`src/rtl/apb_ral_pkg.sv`:
```
// Shared types and AHB encodings for the AHB-Lite to APB3 bridge.
// Pure declarations; no latency or flow control of its own.
package apb_ral_pkg;

   typedef enum logic [2:0] {
      IDLE   = 3'd0,
      WDATA  = 3'd1,
      SETUP  = 3'd2,
      ACCESS = 3'd3,
      ERR1   = 3'd4,
      ERR2   = 3'd5
   } state_t;

   localparam logic [1:0] HTRANS_IDLE   = 2'b00;
   localparam logic [1:0] HTRANS_BUSY   = 2'b01;
   localparam logic [1:0] HTRANS_NONSEQ = 2'b10;
   localparam logic [1:0] HTRANS_SEQ    = 2'b11;

   localparam logic [2:0] HSIZE_WORD = 3'b010;

endpackage

```
`src/rtl/apb_ral_timeout_cnt.sv`:
```
// Counts ACCESS cycles without pready; expired is combinational in the TIMEOUT-th stalled cycle.
// TIMEOUT = 0 keeps expired low forever, so a stuck slave stalls the bus.
module apb_ral_timeout_cnt #(
   parameter int TIMEOUT = 256
) (
   input  logic clk,
   input  logic rst_n,
   input  logic clr,
   input  logic inc,
   output logic expired
);

   localparam int CW = (TIMEOUT > 2) ? $clog2(TIMEOUT) : 1;
   localparam logic [CW-1:0] LAST = CW'((TIMEOUT > 0) ? TIMEOUT - 1 : 0);

   logic [CW-1:0] cnt;

   assign expired = (TIMEOUT != 0) && inc && (cnt == LAST);

   always_ff @(posedge clk or negedge rst_n) begin
      if (!rst_n) begin
         cnt <= '0;
      end else if (clr) begin
         cnt <= '0;
      end else if (inc && !expired) begin
         cnt <= cnt + 1'b1;
      end
   end

endmodule

```
`src/rtl/apb_ral_ahb2apb_bridge.sv`:
```
// AHB-Lite slave to APB3 master: one APB SETUP/ACCESS per single-word AHB transfer.
// Read completes with 2 wait states, write with 3 (pready=1); hreadyout is low until APB finishes.
module apb_ral_ahb2apb_bridge
   import apb_ral_pkg::*;
#(
   parameter int HADDR_W = 32,
   parameter int PADDR_W = 16,
   parameter int DATA_W  = 32,
   parameter int TIMEOUT = 256
) (
   input  logic               hclk,
   input  logic               hresetn,
   input  logic               hsel,
   input  logic [HADDR_W-1:0] haddr,
   input  logic [1:0]         htrans,
   input  logic               hwrite,
   input  logic [2:0]         hsize,
   input  logic [DATA_W-1:0]  hwdata,
   input  logic               hready,
   output logic               hreadyout,
   output logic               hresp,
   output logic [DATA_W-1:0]  hrdata,
   output logic               psel,
   output logic               penable,
   output logic               pwrite,
   output logic [PADDR_W-1:0] paddr,
   output logic [DATA_W-1:0]  pwdata,
   input  logic [DATA_W-1:0]  prdata,
   input  logic               pready,
   input  logic               pslverr
);

   state_t state, state_nxt;
   logic   accept;
   logic   expired;
   logic   unused_haddr;

   // Upper address bits are decoded by the fabric, not here.
   assign unused_haddr = ^haddr[HADDR_W-1:PADDR_W];

   assign accept = (state == IDLE) && hsel && hready &&
                   ((htrans == HTRANS_NONSEQ) || (htrans == HTRANS_SEQ));

   // Handshake outputs decode straight from the state register so reset clears them at once.
   assign hreadyout = (state == IDLE) || (state == ERR2);
   assign hresp     = (state == ERR1) || (state == ERR2);
   assign psel      = (state == SETUP) || (state == ACCESS);
   assign penable   = (state == ACCESS);

   always_ff @(posedge hclk or negedge hresetn) begin
      if (!hresetn) begin
         state <= IDLE;
      end else begin
         state <= state_nxt;
      end
   end

   always_comb begin
      state_nxt = state;
      case (state)
         IDLE: begin
            if (accept) begin
               if (hsize != HSIZE_WORD) state_nxt = ERR1;
               else if (hwrite)         state_nxt = WDATA;
               else                     state_nxt = SETUP;
            end
         end
         WDATA:  state_nxt = SETUP;
         SETUP:  state_nxt = ACCESS;
         ACCESS: begin
            if (pready)       state_nxt = pslverr ? ERR1 : IDLE;
            else if (expired) state_nxt = ERR1;
         end
         ERR1:    state_nxt = ERR2;
         ERR2:    state_nxt = IDLE;
         default: state_nxt = IDLE;
      endcase
   end

   always_ff @(posedge hclk or negedge hresetn) begin
      if (!hresetn) begin
         paddr  <= '0;
         pwrite <= 1'b0;
         pwdata <= '0;
         hrdata <= '0;
      end else begin
         if (accept) begin
            paddr  <= haddr[PADDR_W-1:0];
            pwrite <= hwrite;
         end
         if (state == WDATA) begin
            pwdata <= hwdata;
         end
         if ((state == ACCESS) && pready && !pslverr && !pwrite) begin
            hrdata <= prdata;
         end
      end
   end

   apb_ral_timeout_cnt #(
      .TIMEOUT (TIMEOUT)
   ) u_timeout (
      .clk     (hclk),
      .rst_n   (hresetn),
      .clr     (state_nxt == SETUP),
      .inc     ((state == ACCESS) && !pready),
      .expired (expired)
   );

endmodule

```
`config.mk`:
```
export PLATFORM = asap7
export DESIGN_NAME = apb_ral_ahb2apb_bridge
export DESIGN_NICKNAME = d
export VERILOG_FILES = /design/src/rtl/apb_ral_pkg.sv /design/src/rtl/apb_ral_timeout_cnt.sv /design/src/rtl/apb_ral_ahb2apb_bridge.sv
export SDC_FILE = /design/constraint.sdc
export NUM_CORES = 1
export LEC_CHECK = 0
export BUFFER_PORTS_ARGS = -buffer_cell BUFx2_ASAP7_75t_R
export CAP_MARGIN = 20
export CORE_UTILIZATION = 30
export CORNER = WC
export CTS_BUF_LIST = BUFx16f_ASAP7_75t_R
export CTS_CLUSTER_SIZE = 24
export DETAILED_ROUTE_END_ITERATION = 10
export SLEW_MARGIN = 30
export SYNTH_ARGS = -nofsm -noshare
export SYNTH_HDL_FRONTEND = slang
export SYNTH_SLANG_ARGS = --single-unit
```
`constraint.sdc`:
```
# times in ps, capacitances in fF
create_clock -name hclk -period 950 [get_ports hclk]
set_clock_uncertainty 10 [all_clocks]
set_input_delay 190 -clock hclk [delete_from_list [all_inputs] [get_ports hclk]]
set_output_delay 190 -clock hclk [all_outputs]
set_load 1 [all_outputs]
```
==> impl_metrics.yaml, run 1 <==
worst_hold_path:
  hp-class: "reg2reg"
  min_delay_path_depth: 1
  hold_end: "u_timeout.cnt[7]"
  min_from: "u_timeout.cnt[7]"
detailed_routing:
  ant_nets: 0
  dr.first_iter.drc_count: 100
  drc: 0
  vias: 4991
  wirelength_m2_um: 621
  dr_wl_m4_um: 178
  post_drt_wl_per_cell_um: 1.97
  drt-pass1-iter-count: 3
  vias_per_cell: 6.21
  wl_m3_um: 685
  routed_wl_um: 1580
sta:
  period_minus_slack_ps: 631
  grt_setup_unrepaired: "no"
  whs_ps: 77.8
  timing.setup.tns_ps: 0
  worst_slew_pin_slew_ps: 207
  min_period_over_period_pct: 66.5
  fmax_ghz: 1.58
  drv_slew: 0
  setup_viol_count_final: 0
  max_slew_margin_pct: 35.4
  finalHoldViolCount: 0
clock_tree:
  clock_latency_ps: 68
  clk_path_buf_depth: 2
  clock_sinks: 92
  clk_pin_slew_ps: 19
  root_buffer: "BUFx16f"
  cts_hold_buf: 0
  cts.htree.levels: 3
  postCtsSetupBuffers: 0
  cts_buffers: 9
  cts_tree: "done"
  ctsResizeCount: 0
place:
  dpl.hpwl_um: 1160
  gp_congestion: 0.551
  placed_cells: 786
  io_buffers: 175
pwr:
  p_per_area_mw_per_mm2: 5150
  ir_drop_v: 0.00131
  leakagePower_uw: 0.805
worst_setup_path:
  ff2ff_path_depth: 6
  cp.required_ps: 973
  worstPathMaxFanout: 36
  reg2reg_slack_ps: 319
  cp-start-kind: "flop"
  r2r-start: "state[0]"
  critical_path_class: "reg2reg"
  worst-endpoint-arrival_ps: 655
  regToRegEndpoint: "hrdata[14]"
  end_kind: "flop"
yosys:
  synth_top_area_cell: "DFFASRHQNx1"
  synth.distinct_cells: 27
  synth_cells: 433
  synthFlopType: "DFFASRHQNx1"
  postSynthAreaPerCell_um2: 0.142
  ys_warn_count: 1
  yosys-top-cells-area: "DFFASRHQNx1 (57%), AND3x1 (12%), AO21x1 (12%)"
  synth_most_common_cell: "DFFASRHQNx1"
  async_flop_share_pct: 100
  yosysSeqAreaShare_pct: 56.6
  synth_top_area_share_pct: 56.6
  ys_top_cells_by_count: "DFFASRHQNx1 (92), INVx1 (91), AND3x1 (86)"
  ys_ff_latch: 92
  syn-cell-area_um2: 61.6
run:
  drv_cap: 0
global_route:
  track_usage_pct: 7.08
  grt_pass1_wl_um: 2400
  grt_pass1_vias: 4744
  grt_max_degree: 61
  grt_overflow: 0
layout:
  postLayoutCoreUtil_pct: 42.2
  drive_above_1_share_pct: 32.1
  nFillCells: 1055
  fin_cells: 804
  finalNetCount: 803
  antenna_cells: 0
  syn2layout_area_growth_pct: 37.2
die:
  top_level_ports: 193
  die_area_um2: 267
  rows: 52
  initial_utilization_pct: 30.8
  core-area_um2: 200
  die_y_um: 16.3
  die_x_um: 16.3
status:
  status: "complete, no violations"
area by class of cell:
| cell class | instances | area (µm²) | share of cell area [%] |
|---|---|---|---|
| multi-input combinational | 220 | 20.4 | 24.2 |
| tie | 92 | 4.02 | 4.76 |
| tap | 104 | 3.03 | 3.59 |
| clock inverter | 7 | 0.816 | 0.966 |
| timing repair buffer | 187 | 14.3 | 16.9 |
| sequential | 92 | 34.9 | 41.3 |
| clock buffer | 9 | 2.89 | 3.42 |
| inverter | 93 | 4.13 | 4.88 |
registers in the layout, summed over array words and instances, names as in the netlist:
register,count
hrdata,32
paddr,16
pwdata,32
pwrite,1
state,3
u_timeout.cnt,8
placed cells by master, fill, tap and decap left out, drive strengths merged:
cell type	synthesis	layout
AO32	2	2
AND3	86	86
BUF	27	196
CKINVDC	0	1
OA211	2	2
NAND2	3	3
OA21	5	5
AOI21	1	1
AO21	82	82
TIEHI	1	92
OAI21	3	3
XNOR2	1	1
DFFASRHQN	92	92
OR3	8	8
OR5	3	3
OR2	3	3
AND2	5	5
NOR2	4	4
AND4	4	4
INV	93	99
AO31	3	3
OR4	5	5
critical path, stage by stage, from the launching register on:
cell         delay (ps)
DFFASRHQNx1         123
INVx2               103
AND4x1               56
BUFx2                80
NAND2x1              44
BUFx2               103
OA21x2               62
per-layer routing:
layer | vias up | part of all wire, % | track usage (%)
M7 | - | 0 | 0
M6 | 0 | 0 | 0
M5 | 0 | 6.0 | 2.88
M4 | 98 | 11 | 2.99
M3 | 339 | 43 | 12.7
M2 | 2713 | 39 | 16.5
M1 | 1841 | - | -
how the worst max path moves through the flow:
stage / to / slack, ps / from
floorplan: u_timeout.cnt[6] / 490 / hready
global placement: hrdata[14] / 332 / state[0]
detailed placement: hrdata[14] / 322 / state[0]
CTS: hrdata[14] / 318 / state[0]
global route: hrdata[14] / 289 / state[0]
finish: hrdata[14] / 319 / state[0]
kinds of logic after synthesis:
kind of cell           count (synthesis)  synth area share, %
AO/OA/AOI/OAI                         98                 15.1
XOR/XNOR                               1                0.260
buffers and inverters                120                 10.2
flip-flops                            92                 56.6
other                                  1               0.0710
AND/OR/NAND/NOR                      121                 17.8
stage by stage:
stage / worst slack [ps] / instance area [µm²] / power [µW]
floorplan: 490 / 65.6 / 280
global placement: 332 / 79.8 / 343
detailed placement: 322 / 80.2 / 344
CTS: 318 / 83.9 / 438
global route: 289 / 84.5 / 452
finish: 319 / 84.5 / 435
power by group:
part           total, µW  switching (µW)  internal [µW]
clock               92.0            38.2           53.8
sequential           158            14.5            143
combinational        186            96.3           88.8
total                435             149            286
Power figures use the tool's default switching activity.
==> run 2, diff against run 1 <==
clock period = 525 ps   (was 950 ps; I/O delays follow)
==> impl_metrics.yaml, run 2 (synthesis gave the netlist of run 1 again) <==
layout:
  reg_top3: "hrdata x32, pwdata x32, paddr x16"
  nFillCells: 1027
  drive_above_1_share_pct: 32.5
  syn2layout_area_growth_pct: 37.2
  antenna_cells: 0
  finalNetCount: 807
  final_cell_mix: "BUFx2 (183), DFFASRHQNx1 (92), TIEHIx1 (92)"
  mostFrequentLayoutCell: "BUFx2"
  postLayoutCoreUtil_pct: 42.2
detailed_routing:
  post_drt_wl_per_cell_um: 1.89
  drc: 0
  vias: 4986
  vias_per_cell: 6.17
  drt-pass1-iter-count: 4
  routed_wl_um: 1530
  ant_nets: 0
  dr.first_iter.drc_count: 72
clock_tree:
  cts_hold_buf: 0
  cts.htree.levels: 3
  postCtsSetupBuffers: 0
  cts_buffers: 9
  clock_latency_ps: 67
  clock_sinks: 92
  ctsResizeCount: 0
  cts_tree: "done"
  clk_path_buf_depth: 2
  root_buffer: "BUFx16f"
  clk_pin_slew_ps: 18
die:
  rows: 52
  die_area_um2: 267
  top_level_ports: 193
  die_y_um: 16.3
  initial_utilization_pct: 30.8
  core-area_um2: 200
  die_x_um: 16.3
sta:
  fmax_ghz: 2.21
  grt_setup_unrepaired: "no"
  max_slew_margin_pct: 44.1
  finalHoldViolCount: 0
  timing.setup.tns_ps: 0
  period_minus_slack_ps: 453
  setup_viol_count_final: 0
  min_period_over_period_pct: 86.3
  drv_slew: 0
  worst_slew_pin_slew_ps: 179
worst_setup_path:
  ff2ff_path_depth: 5
  worstPathCellList: "INVx2, AND4x1, NAND2x1, BUFx6f, OA21x2"
  path_delay_family: "flip-flops"
  cp.required_ps: 547
  r2r-start: "state[0]"
  regToRegEndpoint: "hrdata[14]"
  critical_path_class: "reg2reg"
  max_stage_delay_ps: 123
  reg2reg_slack_ps: 72
  worst-endpoint-arrival_ps: 475
  path_buf_inv: 2
  worstPathMaxFanout: 24
  critPathSlowestCell: "DFFASRHQNx1"
  end_kind: "flop"
  cp-start-kind: "flop"
global_route:
  grt_max_degree: 58
  grt_pass1_vias: 4616
  grt_pass1_wl_um: 2330
  track_usage_pct: 6.92
  grt_overflow: 0
place:
  gp_congestion: 0.552
  dpl.hpwl_um: 1160
  io_buffers: 175
run:
  drv_cap: 0
pwr:
  leakagePower_uw: 0.812
  p_per_area_mw_per_mm2: 9330
  ir_drop_v: 0.00250
worst_hold_path:
  hp-class: "in2async"
status:
  status: "complete, no violations"
-- run 2: cell count changes in the layout (fill, tap and decap cells not counted), sizes merged --
cell | previous run | this run
BUF | 196 | 200
CKINVDC | 1 | 0
INV | 99 | 100
-- run 2: power by group --
group	internal (µW)	switching (µW)
logic	163	176
clock network	97.5	68.1
registers	259	24.7
-- run 2: worst register-to-register path, stage delays in order, from the launching register on --
cell and delay [ps]:
DFFASRHQNx1 123, INVx2 52, AND4x1 53, NAND2x1 69
BUFx6f 65, OA21x2 46
-- run 2: how the worst max path moves through the flow --
stage                   from          endpoint  slack, ps  depth (start not counted)
global placement    state[0]  u_timeout.cnt[2]         81                          4
detailed placement  state[0]  u_timeout.cnt[2]         76                          4
floorplan           state[0]  u_timeout.cnt[6]        132                          6
finish              state[0]        hrdata[14]         72                          5
global route        state[0]        hrdata[14]         55                          5
CTS                 state[0]  u_timeout.cnt[6]         73                          4
-- run 2: layout make-up --
cell class / count / area (µm²) / area share [%]
flip-flops and latches: 92 / 34.9 / 41.3
multi-input cells: 220 / 20.4 / 24.2
repair buffers: 191 / 14.5 / 17.2
inverters: 93 / 4.13 / 4.88
tie cells: 92 / 4.02 / 4.76
well taps: 104 / 3.03 / 3.59
clock buffers: 9 / 2.89 / 3.42
clock inverters: 7 / 0.627 / 0.742
-- run 2: stage by stage --
stage	cells	cell area (µm²)	hold slack, ps	setup WS [ps]	power (µW)
2_1_floorplan	524	65.6	66.8	132	507
3_3_place_gp	790	80.5	79.1	80.6	623
3_5_place_dp	790	80.5	82.0	76.0	625
4_1_cts	806	84.0	61.2	73.0	792
5_1_grt	808	84.5	38.5	55.1	819
6_report	808	84.5	42.1	71.7	789
-- run 2: layer usage --
layer  up-vias  global-route usage (%)  wire [µm]
M1        1849                       -          -
M2        2679                    15.9        578
M3         361                    12.5        670
M4          97                    2.52        168
M5           0                    3.43        111
M6           0                       0          0
M7           -                       0          0
==> run 3, diff against run 2 <==
GPL_TIMING_DRIVEN = 0   (was default)
==> impl_metrics.yaml, run 3 (synthesis gave the netlist of run 1 again) <==
worst_setup_path:
  cp.required_ps: 547
  cp-start-kind: "flop"
  worstPathMaxFanout: 10
  reg2reg_slack_ps: 67
  critical_path_class: "reg2reg"
  r2r-start: "state[0]"
  ff2ff_path_depth: 5
  worst-endpoint-arrival_ps: 480
  regToRegEndpoint: "hrdata[27]"
  end_kind: "flop"
layout:
  regArea_um2: 34.9
  drive_above_1_share_pct: 33.8
  mostFrequentLayoutCell: "BUFx2"
  fin_cells: 821
  reg_top3: "hrdata x32, pwdata x32, paddr x16"
  syn2layout_area_growth_pct: 39.3
  final_cell_mix: "BUFx2 (197), DFFASRHQNx1 (92), TIEHIx1 (92)"
  nFillCells: 1029
  finalNetCount: 820
  multi_input_area_um2: 20.4
  antenna_cells: 0
pwr:
  leakagePower_uw: 0.837
  ir_drop_v: 0.00218
  p_per_area_mw_per_mm2: 9310
die:
  rows: 52
  die_area_um2: 267
  core-area_um2: 200
  die_y_um: 16.3
  die_x_um: 16.3
  top_level_ports: 193
  initial_utilization_pct: 30.8
worst_hold_path:
  hp-class: "in2async"
global_route:
  track_usage_pct: 7.19
  grt_pass1_wl_um: 2440
  grt_overflow: 0
  grt_max_degree: 42
  grt_pass1_vias: 4841
clock_tree:
  cts_buffers: 9
  clock_latency_ps: 67
  clk_path_buf_depth: 2
  postCtsSetupBuffers: 0
  cts_hold_buf: 0
  root_buffer: "BUFx16f"
  clock_sinks: 92
  clk_pin_slew_ps: 19
  cts.htree.levels: 3
  ctsResizeCount: 0
  cts_tree: "done"
sta:
  fmax_ghz: 2.18
  max_slew_margin_pct: 66.5
  whs_ps: 19.0
  min_period_over_period_pct: 87.3
  timing.setup.tns_ps: 0
  setup_viol_count_final: 0
  grt_setup_unrepaired: "no"
  period_minus_slack_ps: 458
  drv_slew: 0
  worst_slew_pin_slew_ps: 107
  finalHoldViolCount: 0
detailed_routing:
  vias: 5007
  post_drt_wl_per_cell_um: 1.92
  drc: 0
  vias_per_cell: 6.10
  ant_nets: 0
  drt-pass1-iter-count: 4
  routed_wl_um: 1580
  dr.first_iter.drc_count: 37
place:
  io_buffers: 175
  dpl.hpwl_um: 1250
  placed_cells: 805
  gp_congestion: 0.553
run:
  drv_cap: 0
status:
  status: "complete, no violations"
run 3: changes by cell type in the layout (fill, tap and decap cells not counted), moves of 2 or more:
cell | before | now
BUFx12f | 2 | 0
BUFx16f | 9 | 11
BUFx2 | 183 | 197
INVx4 | 3 | 5
INVx5 | 2 | 0
run 3: where the power goes:
group          switching [µW]  leakage [µW]  internal, µW
Clock                    67.9        0.0733          97.2
Combinational             179         0.559           170
Sequential               24.8         0.205           259
run 3: worst max path at each step:
stage                         from               end  slack, ps  cells after the start
final                     state[0]        hrdata[27]         67                      5
after global routing      state[0]         hrdata[4]         45                      5
after CTS                 state[0]        hrdata[13]         66                      5
after detailed placement  state[0]        hrdata[13]         70                      5
after global placement    state[0]        hrdata[15]         70                      5
after floorplan           state[0]  u_timeout.cnt[6]        132                      6
run 3: metal layers:
layer	track usage, %	part of all wire, %	up-vias	wire [µm]
M1	-	-	1875	-
M2	16.3	39	2675	610
M3	13.4	44	357	697
M4	2.88	10	100	165
M5	2.91	6.6	0	104
M6	0	0	0	0
M7	0	0	-	0
run 3: layout make-up:
cell class / instances / share of cell area [%]
timing repair buffer: 177 / 15.7
clock buffer: 9 / 3.36
sequential: 92 / 40.6
tap: 104 / 3.53
tie: 92 / 4.69
clock inverter: 7 / 0.952
inverter: 93 / 4.81
multi-input combinational: 220 / 23.8
buffer: 27 / 2.50
run 3: critical path, stage by stage, from the launching register on:
cell         delay (ps)
DFFASRHQNx1         129
INVx2                56
AND4x1               88
BUFx2                64
AND3x1               44
AO21x1               26
run 3: through the flow:
step / cell area, µm² / total power, µW / util [%] / setup WS, ps
floorplan: 65.6 / 507 / - / 132
global placement: 81.4 / 634 / 40.7 / 70.3
detailed placement: 82.1 / 639 / 41.0 / 69.7
CTS: 85.8 / 806 / 42.9 / 65.8
global route: 85.8 / 832 / 42.9 / 45.1
finish: 85.8 / 799 / 42.9 / 66.8
